The PDK used here is IHP SG13G2 with a modified .lib file: the timing, capacitance and power values were changed, while the .lef, .gds and wire RC files are unchanged. All results below are for the modified .lib, and differ from what the original PDK gives.

`src/rtl/sar_pkg.sv`:
```
`default_nettype none
// ============================================================================
//  Module      : sar_pkg
//  Description : Shared types and sizing helpers for the successive-
//                approximation value finder.
//  Revision    : 1.0 - initial release
// ============================================================================
package sar_pkg;

  // Search controller states
  typedef enum logic [1:0] {
    IDLE  = 2'd0,
    PROBE = 2'd1,
    DONE  = 2'd2
  } state_t;

  // ceil(log2(n)) but never less than one bit, so a register always exists
  function automatic int clog2_min1(input int n);
    return (n <= 2) ? 1 : $clog2(n);
  endfunction

  // Width of the per-probe wait counter: max(1, clog2(PROBE_WAIT+1))
  function automatic int cnt_width(input int probe_wait);
    return clog2_min1(probe_wait + 1);
  endfunction

endpackage
`default_nettype wire

```
`src/rtl/sar_value_finder.sv`:
```
`default_nettype none
// ============================================================================
//  Module      : sar_value_finder
//  Description : Recovers a hidden WIDTH-bit value through a single-bit
//                "secret > probe" comparator, one result bit per probe,
//                MSB first. Each probe is held PROBE_WAIT+1 cycles.
//  Revision    : 1.0 - initial release
// ============================================================================
module sar_value_finder
  import sar_pkg::*;
#(
  parameter int WIDTH      = 4,
  parameter int PROBE_WAIT = 1
) (
  input  logic             clk,
  input  logic             rst_n,
  input  logic             i_start,
  input  logic             i_abort,
  input  logic             i_greater,
  output logic [WIDTH-1:0] o_probe,
  output logic             o_busy,
  output logic             o_done,
  output logic             o_valid,
  output logic [WIDTH-1:0] o_value
);

  localparam int             c_BW   = clog2_min1(WIDTH);
  localparam int             c_CW   = cnt_width(PROBE_WAIT);
  localparam logic [c_CW-1:0] c_PW   = c_CW'(PROBE_WAIT);
  localparam logic [c_BW-1:0] c_MSB  = c_BW'(WIDTH - 1);

  state_t            r_state;
  logic [c_BW-1:0]   r_bit;
  logic [WIDTH-1:0]  r_acc;
  logic [c_CW-1:0]   r_cnt;
  logic              r_busy;
  logic              r_done;
  logic              r_valid;
  logic [WIDTH-1:0]  r_value;

  logic [WIDTH-1:0]  w_trial;
  logic [WIDTH-1:0]  w_acc_next;

  // Candidate with the current bit set; probing trial-1 turns the strict
  // "secret > probe" answer into "secret >= trial" and keeps the all-ones
  // value off the comparator input.
  always_comb begin
    w_trial    = r_acc | (WIDTH'(1) << r_bit);
    w_acc_next = i_greater ? w_trial : r_acc;
    o_probe    = (r_state == PROBE) ? (w_trial - WIDTH'(1)) : '0;
  end

  // Search controller with registered status/result outputs
  always_ff @(posedge clk or negedge rst_n) begin
    if (!rst_n) begin
      r_state <= IDLE;
      r_bit   <= '0;
      r_acc   <= '0;
      r_cnt   <= '0;
      r_busy  <= 1'b0;
      r_done  <= 1'b0;
      r_valid <= 1'b0;
      r_value <= '0;
    end else begin
      unique case (r_state)
        IDLE: begin
          r_done <= 1'b0;
          if (i_start) begin
            r_state <= PROBE;
            r_bit   <= c_MSB;
            r_acc   <= '0;
            r_cnt   <= c_PW;
            r_valid <= 1'b0;
            r_busy  <= 1'b1;
          end
        end
        PROBE: begin
          if (i_abort) begin
            // Cancel wins over a sample falling in the same cycle
            r_state <= IDLE;
            r_busy  <= 1'b0;
          end else if (r_cnt != '0) begin
            r_cnt <= r_cnt - c_CW'(1);
          end else begin
            r_acc <= w_acc_next;
            if (r_bit == '0) begin
              r_state <= DONE;
              r_busy  <= 1'b0;
              r_done  <= 1'b1;
              r_valid <= 1'b1;
              r_value <= w_acc_next;
            end else begin
              r_bit <= r_bit - c_BW'(1);
              r_cnt <= c_PW;
            end
          end
        end
        DONE: begin
          r_done  <= 1'b0;
          r_state <= IDLE;
        end
        default: begin
          r_state <= IDLE;
          r_busy  <= 1'b0;
          r_done  <= 1'b0;
        end
      endcase
    end
  end

  assign o_busy  = r_busy;
  assign o_done  = r_done;
  assign o_valid = r_valid;
  assign o_value = r_value;

endmodule
`default_nettype wire
```
`config.mk`:
```
export PLATFORM = ihp-sg13g2
export DESIGN_NAME = sar_value_finder
export DESIGN_NICKNAME = d
export VERILOG_FILES = /design/src/rtl/sar_pkg.sv /design/src/rtl/sar_value_finder.sv
export SDC_FILE = /design/constraint.sdc
export NUM_CORES = 1
export LEC_CHECK = 0
export ABC_AREA = 1
export BUFFER_PORTS_ARGS = -buffer_cell sg13g2_buf_2
export CAP_MARGIN = 20
export CORE_AREA = 22 22 85 88
export CTS_BUF_LIST = sg13g2_buf_8
export CTS_CLUSTER_SIZE = 6
export DETAILED_ROUTE_END_ITERATION = 8
export DIE_AREA = 0 0 107 110
export HOLD_SLACK_MARGIN = 0.12
export LIB_FILES = /design/modified/sg13g2_stdcell_typ_1p20V_25C.lib
export PLACE_DENSITY = 0.64
export SKIP_LAST_GASP = 1
export SYNTH_ARGS = -nofsm -noshare
export SYNTH_HDL_FRONTEND = slang
export SYNTH_SLANG_ARGS = --single-unit
```
`constraint.sdc`:
```
create_clock -name clk -period 1.3 [get_ports clk]
set_clock_uncertainty 0.2 [all_clocks]
set_input_delay 0.065 -clock clk [delete_from_list [all_inputs] [get_ports clk]]
set_output_delay 0.065 -clock clk [all_outputs]
set_load 0.02 [all_outputs]
```
`ihp-sg13g2_excerpts/config.mk`:
```
# Some lines of ihp-sg13g2/config.mk
# A value set with ?= is a default, which the design's own settings replace.
export DONT_USE_CELLS += \
sg13g2_lgcp_1 \
sg13g2_sighold \
sg13g2_slgcp_1 \
sg13g2_dfrbp_2
export IO_PLACER_V ?= Metal2
export IO_PLACER_H ?= Metal3
export MIN_ROUTING_LAYER    ?= Metal2
export MAX_ROUTING_LAYER    ?= Metal5
```
`ihp-sg13g2_excerpts/tech.lef`:
```
# Some lines of ihp-sg13g2/lef/sg13g2_tech.lef
LAYER Metal1
  TYPE ROUTING ;
  DIRECTION HORIZONTAL ;
  PITCH 0.42 ;
  WIDTH 0.16 ;
END Metal1
LAYER Metal2
  TYPE ROUTING ;
  DIRECTION VERTICAL ;
  PITCH 0.48 ;
  WIDTH 0.20 ;
END Metal2
LAYER Metal3
  TYPE ROUTING ;
  DIRECTION HORIZONTAL ;
  PITCH 0.42 ;
  WIDTH 0.20 ;
END Metal3
LAYER Metal4
  TYPE ROUTING ;
  DIRECTION VERTICAL ;
  PITCH 0.48 ;
  WIDTH 0.20 ;
END Metal4
LAYER Metal5
  TYPE ROUTING ;
  DIRECTION HORIZONTAL ;
  PITCH 0.42 ;
  WIDTH 0.20 ;
END Metal5
# Some lines of ihp-sg13g2/lef/sg13g2_stdcell.lef
SITE CoreSite
  CLASS CORE ;
  SIZE 0.48 BY 3.78 ;
END CoreSite
```
`ihp-sg13g2_excerpts/setRC.tcl`:
```
# Some lines of ihp-sg13g2/setRC.tcl
# kohm/um and pF/um, for estimates until the routed wires are extracted.
set_layer_rc -layer Metal2 -resistance 2.53519E-03 -capacitance 1.69121E-04
set_layer_rc -layer Metal3 -resistance 1.54329E-03 -capacitance 1.82832E-04
set_layer_rc -layer Metal4 -resistance 6.31424E-04 -capacitance 1.66454E-04
set_layer_rc -layer Metal5 -resistance 6.84051E-04 -capacitance 8.57431E-05
set_wire_rc -signal -resistance 2.07259E-03 -capacitance 1.73072E-04
set_wire_rc -clock -resistance 2.48603E-03 -capacitance 1.44812E-04
```
`ihp-sg13g2_excerpts/modified/cells.lib`:
```
/* modified .lib: these are not the original PDK's values */
/* An excerpt, not the whole library; the values are the modified ones that the flow read. Cells:
   for some kinds of gate, the type with the most instances after synthesis (run 1). It also covers
   part of the worst setup path after layout (run 1). Delay tables are given for some arcs of that
   path, cut to the rows and columns near its slews and loads. Of an arc's conditions, only those
   that set its delay on the path are kept. Further tables are examples, with their first few index
   points only. Other cells, attributes and tables are omitted. */
/* /design/modified/sg13g2_stdcell_typ_1p20V_25C.lib (modified) */
library (sg13g2_stdcell_typ_1p20V_25C) {
  delay_model : table_lookup;
  capacitive_load_unit (1,pf);
  leakage_power_unit : "1pW";
  time_unit : "1ns";
  voltage_unit : "1V";
  nom_voltage : 1.2;
  power_lut_template (POWER_7x7ds1) {
    variable_1 : input_transition_time;
    variable_2 : total_output_net_capacitance;
  }
  lu_table_template (TIMING_DELAY_7x7ds1) {
    variable_1 : input_net_transition;
    variable_2 : total_output_net_capacitance;
  }
  power_lut_template (passive_POWER_7x1ds1) {
    variable_1 : input_transition_time;
  }
  cell (sg13g2_a21oi_1) {
    area : 9.072;
    cell_leakage_power : 92.7264;
    pin (Y) {
      direction : "output";
      function : "!((A1*A2)+B1)";
      max_capacitance : 0.3;
      timing () {
        related_pin : "B1";
        timing_sense : negative_unate;
        timing_type : combinational;
        when : "(A1 * !A2)";
        cell_fall (TIMING_DELAY_7x7ds1) {
          index_1 ("0.0186, 0.0966, 0.174");
          index_2 ("0.001, 0.0234, 0.039");
          values ( \
            "0.0224837, 0.0750966, 0.110171", \
            "0.044489, 0.121728, 0.159865", \
            "0.0561988, 0.156569, 0.20128" \
          );
        }
      }
      internal_power () {
        related_pin : "B1";
        rise_power (POWER_7x7ds1) {
          index_1 ("0.0186, 0.0966, 0.174");
          index_2 ("0.001, 0.0234, 0.039");
          values ( \
            "0.00182997, 0.00219508, 0.0021614", \
            "0.00178146, 0.00199201, 0.0020312", \
            "0.00190712, 0.00192954, 0.0019781" \
          );
        }
      }
    }
    pin (A1) {
      direction : "input";
      capacitance : 0.00301392;
    }
    pin (A2) {
      direction : "input";
      capacitance : 0.00304949;
    }
    pin (B1) {
      direction : "input";
      capacitance : 0.00287829;
    }
  }
  cell (sg13g2_buf_1) {
    area : 7.2576;
    pin (X) {
      direction : "output";
      function : "A";
      max_capacitance : 0.3;
      timing () {
        related_pin : "A";
        timing_sense : positive_unate;
        timing_type : combinational;
        cell_fall (TIMING_DELAY_7x7ds1) {
          index_1 ("0.0186, 0.0966");
          index_2 ("0.001, 0.0234, 0.039");
          values ( \
            "0.0584951, 0.119759, 0.158479", \
            "0.0948842, 0.157771, 0.196564" \
          );
        }
      }
    }
    pin (A) {
      direction : "input";
      capacitance : 0.00230866;
    }
  }
  cell (sg13g2_buf_4) {
    area : 14.5152;
    cell_leakage_power : 148.436;
    pin (X) {
      direction : "output";
      function : "A";
      max_capacitance : 1.2;
    }
    pin (A) {
      direction : "input";
      capacitance : 0.00377619;
    }
  }
  cell (sg13g2_dfrbpq_1) {
    area : 48.9888;
    cell_leakage_power : 285.889;
    pin (Q) {
      direction : "output";
      function : "IQ";
      max_capacitance : 0.3;
    }
    pin (CLK) {
      direction : "input";
      capacitance : 0.0026035;
      internal_power () {
        rise_power (passive_POWER_7x1ds1) {
          index_1 ("0.0186, 0.0966");
          values ( \
            "0.0100526, 0.00970106" \
          );
        }
      }
    }
    pin (D) {
      direction : "input";
      capacitance : 0.00133444;
    }
    pin (RESET_B) {
      direction : "input";
      capacitance : 0.00478146;
    }
    ff (IQ,IQN) {
      clear : "RESET_B'";
      clocked_on : "CLK";
      next_state : "D";
    }
  }
  cell (sg13g2_dfrbpq_2) {
    area : 50.8032;
    pin (Q) {
      direction : "output";
      function : "IQ";
      max_capacitance : 0.6;
      timing () {
        related_pin : "CLK";
        timing_sense : non_unate;
        timing_type : rising_edge;
        cell_fall (TIMING_DELAY_7x7ds1) {
          index_1 ("0.0186, 0.0966");
          index_2 ("0.001, 0.0468");
          values ( \
            "0.15512, 0.213127", \
            "0.190067, 0.248007" \
          );
        }
      }
    }
    pin (CLK) {
      direction : "input";
      capacitance : 0.00261232;
    }
    pin (D) {
      direction : "input";
      capacitance : 0.00133788;
    }
    pin (RESET_B) {
      direction : "input";
      capacitance : 0.00482288;
    }
    ff (IQ,IQN) {
      clear : "RESET_B'";
      clocked_on : "CLK";
      next_state : "D";
    }
  }
  cell (sg13g2_inv_1) {
    area : 5.4432;
    cell_leakage_power : 29.6115;
    pin (Y) {
      direction : "output";
      function : "!(A)";
      max_capacitance : 0.3;
      timing () {
        related_pin : "A";
        timing_sense : negative_unate;
        timing_type : combinational;
        cell_rise (TIMING_DELAY_7x7ds1) {
          index_1 ("0.0186, 0.0966");
          index_2 ("0.001, 0.0234, 0.039");
          values ( \
            "0.0220042, 0.0908397, 0.137107", \
            "0.0426217, 0.136296, 0.184406" \
          );
        }
      }
      internal_power () {
        related_pin : "A";
        rise_power (POWER_7x7ds1) {
          index_1 ("0.0186, 0.0966");
          index_2 ("0.001, 0.0234, 0.039");
          values ( \
            "0.000911022, 0.00117152, 0.00116794", \
            "0.000910752, 0.00102651, 0.00107251" \
          );
        }
      }
    }
    pin (A) {
      direction : "input";
      capacitance : 0.00263805;
    }
  }
  cell (sg13g2_nand2_1) {
    area : 7.2576;
    cell_leakage_power : 70.6837;
    pin (Y) {
      direction : "output";
      function : "!(A*B)";
      max_capacitance : 0.3;
    }
    pin (A) {
      direction : "input";
      capacitance : 0.00291479;
    }
    pin (B) {
      direction : "input";
      capacitance : 0.0030079;
    }
  }
  cell (sg13g2_nand2b_1) {
    area : 9.072;
    pin (Y) {
      direction : "output";
      function : "!(!A_N*B)";
      max_capacitance : 0.3;
      timing () {
        related_pin : "A_N";
        timing_sense : positive_unate;
        timing_type : combinational;
        cell_fall (TIMING_DELAY_7x7ds1) {
          index_1 ("0.0186, 0.0966");
          index_2 ("0.001, 0.0234");
          values ( \
            "0.0689153, 0.174555", \
            "0.104344, 0.210636" \
          );
        }
      }
      timing () {
        related_pin : "B";
        timing_sense : negative_unate;
        timing_type : combinational;
        cell_fall (TIMING_DELAY_7x7ds1) {
          index_1 ("0.0186, 0.0966");
          index_2 ("0.001, 0.0234, 0.039");
          values ( \
            "0.0416409, 0.145757, 0.216108", \
            "0.067286, 0.184763, 0.256132" \
          );
        }
      }
    }
    pin (A_N) {
      direction : "input";
      capacitance : 0.0022646;
    }
    pin (B) {
      direction : "input";
      capacitance : 0.00305562;
    }
  }
  cell (sg13g2_nor2_1) {
    area : 7.2576;
    cell_leakage_power : 59.7049;
    pin (Y) {
      direction : "output";
      function : "!(A+B)";
      max_capacitance : 0.3;
      timing () {
        related_pin : "B";
        timing_sense : negative_unate;
        timing_type : combinational;
        cell_rise (TIMING_DELAY_7x7ds1) {
          index_1 ("0.0186, 0.0966, 0.174");
          index_2 ("0.001, 0.0234");
          values ( \
            "0.0333171, 0.157811", \
            "0.0548192, 0.190997", \
            "0.0664337, 0.222262" \
          );
        }
      }
    }
    pin (A) {
      direction : "input";
      capacitance : 0.00380085;
    }
    pin (B) {
      direction : "input";
      capacitance : 0.00364882;
    }
  }
  cell (sg13g2_nor2_2) {
    area : 10.8864;
    pin (Y) {
      direction : "output";
      function : "!(A+B)";
      max_capacitance : 0.3;
      timing () {
        related_pin : "A";
        timing_sense : negative_unate;
        timing_type : combinational;
        cell_rise (TIMING_DELAY_7x7ds1) {
          index_1 ("0.0186, 0.0966");
          index_2 ("0.001, 0.0234, 0.039");
          values ( \
            "0.0370309, 0.0998308, 0.142466", \
            "0.0589644, 0.128684, 0.172068" \
          );
        }
      }
    }
    pin (A) {
      direction : "input";
      capacitance : 0.00725415;
    }
    pin (B) {
      direction : "input";
      capacitance : 0.0070054;
    }
  }
  cell (sg13g2_o21ai_1) {
    area : 9.072;
    cell_leakage_power : 116.509;
    pin (Y) {
      direction : "output";
      function : "!((A1+A2)*B1)";
      max_capacitance : 0.3;
      timing () {
        related_pin : "A1";
        timing_sense : negative_unate;
        timing_type : combinational;
        cell_rise (TIMING_DELAY_7x7ds1) {
          index_1 ("0.0186, 0.0966, 0.174");
          index_2 ("0.001, 0.0234");
          values ( \
            "0.0775361, 0.259407", \
            "0.110604, 0.296997", \
            "0.132105, 0.329167" \
          );
        }
      }
    }
    pin (A1) {
      direction : "input";
      capacitance : 0.003911;
    }
    pin (A2) {
      direction : "input";
      capacitance : 0.0038751;
    }
    pin (B1) {
      direction : "input";
      capacitance : 0.00372317;
    }
  }
  cell (sg13g2_xnor2_1) {
    area : 14.5152;
    cell_leakage_power : 177.238;
    pin (Y) {
      direction : "output";
      function : "!(A^B)";
      max_capacitance : 0.3;
      timing () {
        related_pin : "A";
        timing_sense : non_unate;
        timing_type : combinational;
        cell_rise (TIMING_DELAY_7x7ds1) {
          index_1 ("0.0186, 0.0966");
          index_2 ("0.001, 0.0234, 0.039");
          values ( \
            "0.0663632, 0.227426, 0.337143", \
            "0.0999641, 0.266671, 0.376832" \
          );
        }
      }
    }
    pin (A) {
      direction : "input";
      capacitance : 0.00685858;
    }
    pin (B) {
      direction : "input";
      capacitance : 0.00620774;
    }
  }
}
```
(results with the modified .lib)
The excerpt's cells in the synthesized netlist (run 1)
Cells by type: a21oi_1 (count 18, total area 163.3 um^2); dfrbpq_1 (count 16, total area 783.8 um^2); inv_1 (count 15, total area 81.6 um^2); nand2_1 (count 9, total area 65.3 um^2); nor2_1 (count 9, total area 65.3 um^2); nor2_2 (count 3, total area 32.7 um^2); nand2b_1 (count 3, total area 27.2 um^2); o21ai_1 (count 3, total area 27.2 um^2); buf_4 (count 1, total area 14.5 um^2); xnor2_1 (count 1, total area 14.5 um^2); types not in the excerpt (7) (count 16, total area 163.3 um^2); total (count 94, total area 1438.8 um^2).

Cell delays on the worst setup path of the routed design (run 1)
Loads are pin plus wire capacitance. Wire resistance can move a delay away from a plain table lookup.

Path type: register to register. Clock arrival at the launching flip-flop: 0.1522 ns.

Arc by arc: dfrbpq_2 (arc CLK->Q, edge in and out rise->fall, wire delay to the input 0.0000 ns, slew at the input 0.0252 ns, fanout 5, load capacitance 0.0333 pF, cell delay 0.1986 ns, output arrival 0.3508 ns); nor2_2 (arc A->Y, edge in and out fall->rise, wire delay to the input 0.0003 ns, slew at the input 0.0590 ns, fanout 3, load capacitance 0.0183 pF, cell delay 0.0995 ns, output arrival 0.4507 ns); nand2b_1 (arc B->Y, edge in and out rise->fall, wire delay to the input 0.0002 ns, slew at the input 0.0889 ns, fanout 2, load capacitance 0.0096 pF, cell delay 0.1093 ns, output arrival 0.5602 ns); buf_1 (arc A->X, edge in and out fall->fall, wire delay to the input 0.0000 ns, slew at the input 0.0797 ns, fanout 1, load capacitance 0.0042 pF, cell delay 0.0960 ns, output arrival 0.6562 ns); nand2b_1 (arc A_N->Y, edge in and out fall->fall, wire delay to the input 0.0000 ns, slew at the input 0.0277 ns, fanout 2, load capacitance 0.0092 pF, cell delay 0.1118 ns, output arrival 0.7681 ns); buf_1 (arc A->X, edge in and out fall->fall, wire delay to the input 0.0000 ns, slew at the input 0.0784 ns, fanout 8, load capacitance 0.0342 pF, cell delay 0.1754 ns, output arrival 0.9436 ns); nor2_1 (arc B->Y, edge in and out fall->rise, wire delay to the input 0.0006 ns, slew at the input 0.1239 ns, fanout 1, load capacitance 0.0040 pF, cell delay 0.0779 ns, output arrival 1.0221 ns); a21oi_1 (arc B1->Y, edge in and out rise->fall, wire delay to the input 0.0000 ns, slew at the input 0.0645 ns, fanout 1, load capacitance 0.0063 pF, cell delay 0.0513 ns, output arrival 1.0734 ns).

Arrival time: 1.0735 ns. Required time: 1.1325 ns. Slack: 0.0590 ns.

(results with the modified .lib)
==> results of run 1 <==
-- sequential cells by signal, summed over array words and instances, names as in the netlist --
name and flops:
r_cnt 1, o_busy 1, o_value 4, o_done 1, r_bit 2, r_acc 4, r_state 2, o_valid 1
-- layer usage --
metal	global-route usage, %	up-vias	share of wire [%]
Metal1	-	387	-
Metal3	5.25	12	38
Metal5	0	-	0
Metal4	0	0	1.1
Metal2	10.0	316	61
-- kinds of logic (layout without fill, tap and decap cells) --
| kind of cell | after synthesis | in the layout | share of synthesized area, % |
|---|---|---|---|
| AO/OA/AOI/OAI | 24 | 24 | 15.9 |
| AND/OR/NAND/NOR | 34 | 34 | 20.2 |
| buffers and inverters | 19 | 58 | 8.45 |
| flip-flops | 16 | 16 | 54.5 |
| XOR/XNOR | 1 | 1 | 1.01 |
-- area by class of cell --
| class | count | area (µm²) | area share, % |
|---|---|---|---|
| timing repair buffer | 35 | 399 | 20.2 |
| sequential | 16 | 789 | 40.0 |
| clock buffer | 5 | 118 | 5.98 |
| inverter | 18 | 109 | 5.52 |
| multi-input combinational | 59 | 557 | 28.2 |
-- repair_timing --
| item | 4_1_cts | 5_1_grt |
|---|---|---|
| gates resized for setup | 2 | 7 |
| endpoints found under the setup margin | 1 | 4 |
| endpoints found under the hold margin | 17 | 4 |
| setup buffers | 0 | 2 |
| pin swaps | 0 | 1 |
-- Yosys cell counts --
cell type  number
a21oi_1        18
buf_4           1
inv_2           2
nand2_2         5
inv_1          15
nor2_1          9
o21ai_1         3
nand2_1         9
inv_4           1
nor2b_1         2
nand2b_1        3
nor3_1          1
xnor2_1         1
nand3_1         2
a21o_1          3
dfrbpq_1       16
nor2_2          3
-- critical path: stages (launching register included) --
cell,delay (ns)
dfrbpq_2,0.20
nor2_2,0.10
nand2b_1,0.11
buf_1,0.10
nand2b_1,0.11
buf_1,0.18
nor2_1,0.08
a21oi_1,0.05
-- where the power goes --
group / total, W / internal [W] / switching (W)
clock network: 0.000337 / 0.000206 / 0.000131
registers: 0.000802 / 0.000740 / 0.0000612
logic: 0.000479 / 0.000189 / 0.000290
total: 0.00162 / 0.00114 / 0.000482
-- metrics by stage --
stage	utilization, %	setup WS (ns)	hold WS [ns]
2_1_floorplan	-	0.281	-0.0448
3_3_place_gp	39.5	0.172	0.0649
3_5_place_dp	39.5	0.143	0.0653
4_1_cts	48.3	0.0251	-0.0521
5_1_grt	48.8	-0.0108	-0.0243
6_report	48.8	0.0590	-0.0476
-- final timing paths --
check	start	endpoint	slack, ns	depth (start not counted)
max	r_bit[1]$_DFFE_PN0P_	o_value[1]$_DFFE_PN0P_	0.06	7
min	i_abort	r_state[0]$_DFFE_PN0P_	-0.05	4
max reg2reg	r_bit[1]$_DFFE_PN0P_	o_value[1]$_DFFE_PN0P_	0.06	7
min reg2reg	o_done$_DFFE_PN0P_	o_done$_DFFE_PN0P_	0.10	1
max in group asynchronous	rst_n	r_state[0]$_DFFE_PN0P_	0.26	3
min in group asynchronous	rst_n	o_value[1]$_DFFE_PN0P_	0.35	2
==> results.md, run 1 <==
* Status: complete, but fails checks
* Failing checks: negative hold slack
* Peak supply drop at 8.11 mV
* Setup Total Neg Slack at 0 ns
* Overall power at 0.00162 W
* FILL cells at 246
* Area leader, netlist: dfrbpq_1
* Mapped Cells at 94
* FP Rows at 17
* Tmin final at 1.24 ns
* Area growth, synth to finish at 37.1%
* Starting Density at 35.6%
* CP endpoint kind: flop
* Clock sink count at 16
* Routed wire length at 3000 µm
* Max Root-Sink Buffers at 2
* Synth Register Bits at 16
* Rel. slew slack at 91.6%
* Most frequent cells in the layout: a21oi_1 (15), buf_2 (15), inv_1 (14), dlygate4sd3_1 (13), dfrbpq_1 (13)
* CTS tree: done
* Synth top area share at 54.5%
* I/O Buffers at 15
* Max-fanout violation count at 0
* DP HPWL at 2060 µm
* RSZ-0062 raised after global routing: yes
* GRT Overall Usage at 3.69%
* Hold buffers post-CTS at 14
* Vias in the first global route at 759
* Syn Area/Cell at 15.3 µm²
* YS warnings at 1
* Worst setup path class: flop to flop
* Vias after detailed routing at 715
* DIE AREA at 11800 µm²
* Post-Syn Area at 1440 µm²
* Initial antenna violation count at 0
* Routability cong. at 0.480
* Fin crit share at 95.5%
* Tapcell Cnt at 0
* Final Max Slew Viols at 0
* Total gr overflow at 0
* Ranking of synthesized cells by area: dfrbpq_1 (54%), a21oi_1 (11%), inv_1 (5.7%)
* Die W at 107 µm
* Antenna-violating nets left at 0
* Startpoint Class: flop
* Max Fanout on Critical Path at 8
* I/O pin total at 16
* Max-Cap Viols at 0
* Least-Margin Pin Slew at 0.212 ns
* Final Hold Fails at 2
* Yosys cell types at 17
* Post-synth net total at 99
* WL/cell at 22.5 µm
* Metal2 Wirelength at 1830 µm
* Highest clock rate at 806 MHz
* Core Box Area at 4040 µm²
* Num CTS Buffers at 5
* Antenna cells at 0
* Leak pwr at 65.3 nW
* Die height at 110 µm
* First-pass iteration count of the detailed router at 4
* Post-Place Cells at 113
* First-pass GRT wire length at 4560 µm
* HP Class: input port to flop
* Sequential area share after synthesis at 54.5%
* Share of cells above drive strength 1 at 30.1%
* Clock slew at reported path FFs at 0.03 ns
* DRC at 0
* CTS H-tree depth at 2
* Pwr per Cell Area at 820 nW/µm²
* Non-filler cells, final at 133
* Nets@finish at 140
* Metal3 routed WL at 1130 µm
* Critical path required time at 1.13 ns
* Starting DRT DRC Count at 32
* Later-pin clock latency in the skew report at 0.15 ns
* Via/cell ratio at 5.38
* Largest net degree at the start of global routing at 9
* Final setup vio count at 0
* Hold Worst Slack at -0.0476 ns
* Data arrival time of the worst path at 1.07 ns
* Final Instance Area at 1970 µm²
* Routed wl Metal4 at 34 µm
* Post-DP Area at 1600 µm²
* Clock root buffer master: buf_8
Power figures use the tool's default switching activity.
==> run 2: changes to the inputs <==
==> constraint.sdc (replaced) <==
create_clock -name clk -period 1.3 [get_ports clk]
set_clock_uncertainty 0.2 [all_clocks]
set_input_delay 0.26 -clock clk [delete_from_list [all_inputs] [get_ports clk]]
set_output_delay 0.26 -clock clk [all_outputs]
set_load 0.02 [all_outputs]
(results with the modified .lib)
==> run 2 against run 1 <==
Compared with the run above: the flow finishes with violations (negative setup slack); clock-buffer cell count did not move; setup slack worse by 0.10 ns; utilization up 0.40 points; clock power about the same; die area is the same; worst hold slack better by 0.17 ns; critical path type is now flop to output port; critical endpoint is now o_probe[1]; highest routed layer unchanged.
==> results.md, run 2 (synthesis gave the netlist of run 1 again) <==
* Worst setup path class: flop to output port
* Clock root buffer master: buf_8
* Share of cells above drive strength 1 at 29.9% (-0.15 points)
* Reg area at 787 µm² (-0.23%)
* Part of the power in registers at 48.1% (-1.5 points)
* Antenna cells at 0 (unchanged)
* FILL cells at 240 (-2.4%)
* Most common cell on crit path: nor2_2
* Family with the most delay on the worst path: buffers and inverters
* Setup slack, reg-to-reg at 0.08 ns (+0.02 ns)
* FF-to-FF End: r_acc[1]$_DFFE_PN0P_
* Crit Reg-Reg Startpoint: r_acc[1]$_DFFE_PN0P_
* Leak pwr at 64.7 nW (-0.90%)
* FP Rows at 17 (unchanged)
* DIE AREA at 11800 µm² (unchanged)
* Highest clock rate at 745 MHz (-7.5%)
* Metal3 routed WL at 1190 µm (+5.4%)
* Clock slew at reported path FFs at 0.03 ns (about the same)
* Starting DRT DRC Count at 29 (-9.4%)
* Pwr per Cell Area at 825 nW/µm² (+0.63%)
* Rel. slew slack at 92.8% (+1.3 points)
* Combinational Power Share at 31.3% (+1.7 points)
* Hold Path Depth at 2 (-2)
* Vias in the first global route at 808 (+6.5%)
* Die W at 107 µm (unchanged)
* CTS H-tree depth at 2 (unchanged)
* RSZ-0062 raised after global routing: yes
* Most frequent cells in the layout: buf_2 (17), a21oi_1 (16), inv_1 (14), dfrbpq_1 (14), dlygate4sd3_1 (11)
* Highest-delay cell along the critical path: dfrbpq_2
* Clock sink count at 16 (unchanged)
* WL/cell at 20.9 µm (-7.2%)
* Num CTS Buffers at 5 (unchanged)
* Peak supply drop at 4.40 mV (-46%)
* Area growth, synth to finish at 38.2%
* Die height at 110 µm (unchanged)
* Nets@finish at 144 (+2.9%)
* CP endpoint kind: output port
* First-pass iteration count of the detailed router at 4 (unchanged)
* Min setup slack post-route at -0.0419 ns (-0.101 ns)
* Max-Cap Viols at 0 (unchanged)
* First-pass GRT wire length at 4770 µm (+4.4%)
* Hold Worst Slack at 0.125 ns (+0.173 ns)
* Max Fanout on Critical Path at 5 (-3)
* CTS tree: done
* P_int at 0.00116 W (+2.1%)
* Least-Margin Pin Slew at 0.179 ns (-0.0324 ns)
* Largest stage delay on the critical path at 0.19 ns (about the same)
* Sw power at 0.000482 W (about the same)
* WP buf/inv at 3 (+1)
* Net Sw Frac at 29.4% (-0.46 points)
* Core Box Area at 4040 µm² (unchanged)
* Status: complete, but fails checks
* Worst Hold Endpoint: r_acc[2]$_DFFE_PN0P_
* Total gr overflow at 0 (unchanged)
* GRT Overall Usage at 3.82% (+0.13 points)
* Critical path required time at 0.84 ns (-0.29 ns)
* Leading cell type in the layout, fill and taps excluded: buf_2
* Tapcell Cnt at 0 (unchanged)
* Multi-input logic area at 553 µm² (-0.65%)
* Largest net degree at the start of global routing at 9 (unchanged)
* Final setup vio count at 3 (+3)
* Crit path cell chain: nor2_2 -> nor2_2 -> buf_1 -> inv_2 -> nand2b_1 -> a21oi_1 -> buf_2
* Via/cell ratio at 5.37 (about the same)
* Data arrival time of the worst path at 0.88 ns (-0.19 ns)
* Reg2reg path depth at 5 (-2)
* Tmin final at 1.34 ns (+0.101 ns)
* Routed wire length at 2870 µm (-4.4%)
* Vias after detailed routing at 736 (+2.9%)
* Initial antenna violation count at 0 (unchanged)
* Later-pin clock latency in the skew report at 0.15 ns (about the same)
* HP Class: flop to flop
* Starting Density at 35.6% (unchanged)
* Routed wl Metal4 at 29 µm (-15%)
* Max-fanout violation count at 0 (unchanged)
* I/O Buffers at 15 (unchanged)
* Final Max Slew Viols at 0 (unchanged)
* Fin crit share at 103% (+7.8 points)
* DRC at 0 (unchanged)
* Startpoint Class: flop
* DP HPWL at 2040 µm (-1.1%)
* Routability cong. at 0.477 (-0.56%)
* Metal2 Wirelength at 1650 µm (-10%)
* Antenna-violating nets left at 0 (unchanged)
* Max Root-Sink Buffers at 2 (unchanged)
* Final Hold Fails at 0 (-2)
* Failing checks: negative setup slack
* I/O pin total at 16 (unchanged)
* Overall power at 0.00164 W (+1.5%)
* HP Start: r_acc[2]$_DFFE_PN0P_
* Clock power frac at 20.6% (-0.2 points)
==> run 2: how the worst max path moves through the flow <==
stage / start / to / slack (ns) / cells after the start
6_report: r_bit[0]$_DFFE_PN0P_ / o_probe[1] / -0.04 / 7
5_1_grt: r_bit[0]$_DFFE_PN0P_ / o_probe[2] / -0.16 / 6
4_1_cts: r_bit[0]$_DFFE_PN0P_ / o_probe[2] / -0.05 / 6
3_5_place_dp: r_bit[0]$_DFFE_PN0P_ / o_probe[2] / -0.006 / 6
3_3_place_gp: r_bit[0]$_DFFE_PN0P_ / o_probe[2] / 0.06 / 6
2_1_floorplan: r_bit[1]$_DFFE_PN0P_ / o_probe[2] / 0.09 / 5
==> run 2: what timing repair did <==
| item | CTS | global route |
|---|---|---|
| setup endpoints to repair | 4 | 7 |
| hold buffers | 11 | 0 |
| cloned | 0 | 0 |
| setup buffers | 5 | 1 |
| resized for setup | 5 | 4 |
| hold endpoints to repair | 12 | 0 |
| pin swaps | 1 | 1 |
==> run 2: power by group through the flow <==
stage                     clock [W]  sequential (W)  combinational [W]
final                      0.000339        0.000789           0.000513
after global routing       0.000369        0.000799           0.000574
after CTS                  0.000347        0.000787           0.000510
after detailed placement          0        0.000794           0.000408
after global placement            0        0.000790           0.000399
after floorplan                   0        0.000816           0.000237
==> run 2: cell type report <==
| cell class | instances | area share, % |
|---|---|---|
| flip-flops and latches | 16 | 39.6 |
| repair buffers | 39 | 21.2 |
| inverters | 18 | 5.47 |
| multi-input cells | 59 | 27.8 |
| clock buffers | 5 | 5.93 |
==> run 2: metal layers <==
metal   up-vias  track usage (%)  part of all wire [%]
Metal1      397                -                     -
Metal2      332             9.48                    57
Metal3        7             6.15                    42
Metal4        0                0                   1.0
Metal5        -                0                     0
==> run 2: per-stage QoR <==
stage                     setup WS [ns]  instance area [µm²]  utilization (%)  setup TNS (ns)  instances
after CTS                       -0.0550                 1970             48.7          -0.146        136
after detailed placement       -0.00574                 1610             40.0        -0.00574        115
final                           -0.0419                 1990             49.2          -0.119        137
after floorplan                  0.0863                 1440                -               0         94
after global placement           0.0598                 1610             40.0               0        115
after global routing             -0.156                 1990             49.2          -0.434        137
==> run 2: worst reg2reg max path: stages (launching register included) <==
cell	delay (ns)
dfrbpq_1	0.18
dlygate4sd3_1	0.42
inv_1	0.05
a21oi_1	0.11
nand2_1	0.08
a21oi_1	0.06
==> run 3: changes to the inputs <==
--- a/config.mk
+++ b/config.mk
@@ -7,7 +7,9 @@
 export LEC_CHECK = 0
 export ABC_AREA = 1
 export BUFFER_PORTS_ARGS = -buffer_cell sg13g2_buf_2
-export CAP_MARGIN = 20
+export CAP_MARGIN = 10
+export CELL_PAD_IN_SITES_DETAIL_PLACEMENT = 0
+export CELL_PAD_IN_SITES_GLOBAL_PLACEMENT = 1
 export CORE_AREA = 22 22 85 88
 export CTS_BUF_LIST = sg13g2_buf_8
 export CTS_CLUSTER_SIZE = 6
@@ -15,7 +17,7 @@
 export DIE_AREA = 0 0 107 110
 export HOLD_SLACK_MARGIN = 0.12
 export LIB_FILES = /design/modified/sg13g2_stdcell_typ_1p20V_25C.lib
-export PLACE_DENSITY = 0.64
+export PLACE_DENSITY_LB_ADDON = 0.25
 export SKIP_LAST_GASP = 1
 export SYNTH_ARGS = -nofsm -noshare
 export SYNTH_HDL_FRONTEND = slang
(results with the modified .lib)
==> run 3 against run 2 <==
Compared with the run above: the flow still finishes with violations (negative setup slack); power grew 1.2%; first-iteration DRC count shrank 31%; clock power is essentially flat; combinational power grew 3%; worst hold slack lost 0.0086 ns; critical path type unchanged; final cell count grew 1.5%; design area grew 1.0%; setup slack lost 0.010 ns; sequential share of layout area shrank 0.39 points; die area is the same; utilization grew 0.49 points.
==> results.md, run 3 (synthesis gave the netlist of run 1 again) <==
* Largest stage delay on the critical path at 0.19 ns (about the same)
* Max-Cap Viols at 0 (unchanged)
* Starting Density at 35.6% (unchanged)
* Failing checks: negative setup slack
* Num CTS Buffers at 5 (unchanged)
* Highest clock rate at 739 MHz (-0.78%)
* DP HPWL at 2000 µm (-1.9%)
* Data arrival time of the worst path at 0.89 ns (about the same)
* Pwr per Cell Area at 827 nW/µm² (+0.15%)
* Family with the most delay on the worst path: buffers and inverters
* CTS tree: done
* Critical path required time at 0.84 ns (about the same)
* Reg2reg path depth at 5 (unchanged)
* Peak supply drop at 4.98 mV (+13%)
* Status: complete, but fails checks
* Least-Margin Pin Slew at 0.181 ns (+0.00183 ns)
* Clock root buffer master: buf_8
* Share of cells above drive strength 1 at 30.2% (+0.29 points)
* Later-pin clock latency in the skew report at 0.16 ns (about the same)
* Rel. slew slack at 92.8% (about the same)
* Initial antenna violation count at 0 (unchanged)
* Crit path cell chain: nor2_2 -> nor2_2 -> buf_2 -> inv_2 -> nand2b_1 -> a21oi_1 -> buf_2
* Area growth, synth to finish at 39.6%
* Clock sink count at 16 (unchanged)
* Antenna cells at 0 (unchanged)
* HP Class: flop to flop
* Fin crit share at 104% (+0.81 points)
* CP endpoint kind: output port
* Post-DP Area at 1610 µm² (-0.11%)
* Max Root-Sink Buffers at 2 (unchanged)
* Clock slew at reported path FFs at 0.03 ns (about the same)
* I/O pin total at 16 (unchanged)
* CTS H-tree depth at 2 (unchanged)
* Hold Worst Slack at 0.116 ns (-0.00864 ns)
* Overall power at 0.00166 W (+1.2%)
* Most frequent cells in the layout: buf_2 (17), a21oi_1 (15), dfrbpq_1 (14), inv_1 (13), buf_1 (13)
* First-pass GRT wire length at 4670 µm (-2.1%)
* Final Instance Area at 2010 µm² (+1.0%)
* Hold Path Depth at 2 (unchanged)
* Routability cong. at 0.486 (+1.8%)
* Setup Total Neg Slack at -0.120 ns (-0.00108 ns)
* Via/cell ratio at 5.17 (-3.7%)
* Leak pwr at 63.7 nW (-1.5%)
* WL/cell at 19.9 µm (-5.0%)
* Nets@finish at 146 (+1.4%)
* Leading cell type in the layout, fill and taps excluded: buf_2
* Final setup vio count at 3 (unchanged)
* Max Fanout on Critical Path at 4 (-1)
* Final Util at 49.7% (+0.49 points)
* Highest-delay cell along the critical path: dfrbpq_2
* RSZ-0062 raised after global routing: yes
* Die W at 107 µm (unchanged)
* Largest net degree at the start of global routing at 9 (unchanged)
* Tmin final at 1.35 ns (+0.0105 ns)
* GRT Overall Usage at 3.82% (unchanged)
* Vias in the first global route at 807 (-0.12%)
* Max-fanout violation count at 0 (unchanged)
* Min setup slack post-route at -0.0524 ns (-0.0105 ns)
* Core Box Area at 4040 µm² (unchanged)
* Tapcell Cnt at 0 (unchanged)
* Total gr overflow at 0 (unchanged)
* I/O Buffers at 15 (unchanged)
* WP buf/inv at 3 (unchanged)
* First-pass iteration count of the detailed router at 4 (unchanged)
* Vias after detailed routing at 719 (-2.3%)
* Crit. path cell count at 7 (unchanged)
* FP Rows at 17 (unchanged)
* Startpoint Class: flop
* Antenna-violating nets left at 0 (unchanged)
* Final Hold Fails at 0 (unchanged)
* DIE AREA at 11800 µm² (unchanged)
* DRC at 0 (unchanged)
* Worst setup path class: flop to output port
* Die height at 110 µm (unchanged)
* Final Max Slew Viols at 0 (unchanged)
* Routed wire length at 2760 µm (-3.6%)
* Starting DRT DRC Count at 20 (-31%)
## run 3: worst register-to-register path, stage delays in order (launching register included)
cell,delay [ns]
dfrbpq_1,0.17
dlygate4sd3_1,0.42
inv_1,0.06
a21oi_1,0.11
nand2_1,0.08
a21oi_1,0.07
## run 3: area by class of cell
type	count	area (µm²)
fillers	253	2030
flip-flops and latches	16	787
multi-input cells	59	561
repair buffers	41	428
clock buffers	5	118
inverters	18	114
## run 3: worst paths after layout
check | startpoint | end | slack, ns
min in group asynchronous | rst_n | r_acc[0]$_DFFE_PN0P_ | 0.14
hold reg to reg | r_acc[1]$_DFFE_PN0P_ | r_acc[1]$_DFFE_PN0P_ | 0.12
setup / recovery | r_bit[1]$_DFFE_PN0P_ | o_probe[1] | -0.05
hold / removal | r_acc[1]$_DFFE_PN0P_ | r_acc[1]$_DFFE_PN0P_ | 0.12
max in group asynchronous | rst_n | o_value[1]$_DFFE_PN0P_ | 0.50
setup reg to reg | r_acc[3]$_DFFE_PN0P_ | r_acc[3]$_DFFE_PN0P_ | 0.08
## run 3: routing by layer
| metal | routed length [µm] | track usage (%) |
|---|---|---|
| Metal2 | 1410 | 8.82 |
| Metal3 | 1340 | 6.66 |
| Metal4 | 15 | 0 |
| Metal5 | 0 | 0 |
## run 3: timing repair
action,in CTS,in global routing
gates resized for setup,8,3
gates cloned,0,0
hold buffers,11,0
hold endpoints to repair,11,0
pin swaps,3,2
setup endpoints to repair,4,6
setup buffers,6,2
## run 3: metrics by stage
step	setup slack, ns	std cells
6_report	-0.0524	139
5_1_grt	-0.132	139
4_1_cts	-0.0245	137
3_5_place_dp	0.0475	115
3_3_place_gp	0.0658	115
2_1_floorplan	0.0863	94
## run 3: report_power, final
| group | switching, W | internal (W) | total, W |
|---|---|---|---|
| logic | 0.000302 | 0.000224 | 0.000526 |
| registers | 0.0000537 | 0.000739 | 0.000793 |
| clock network | 0.000136 | 0.000206 | 0.000342 |
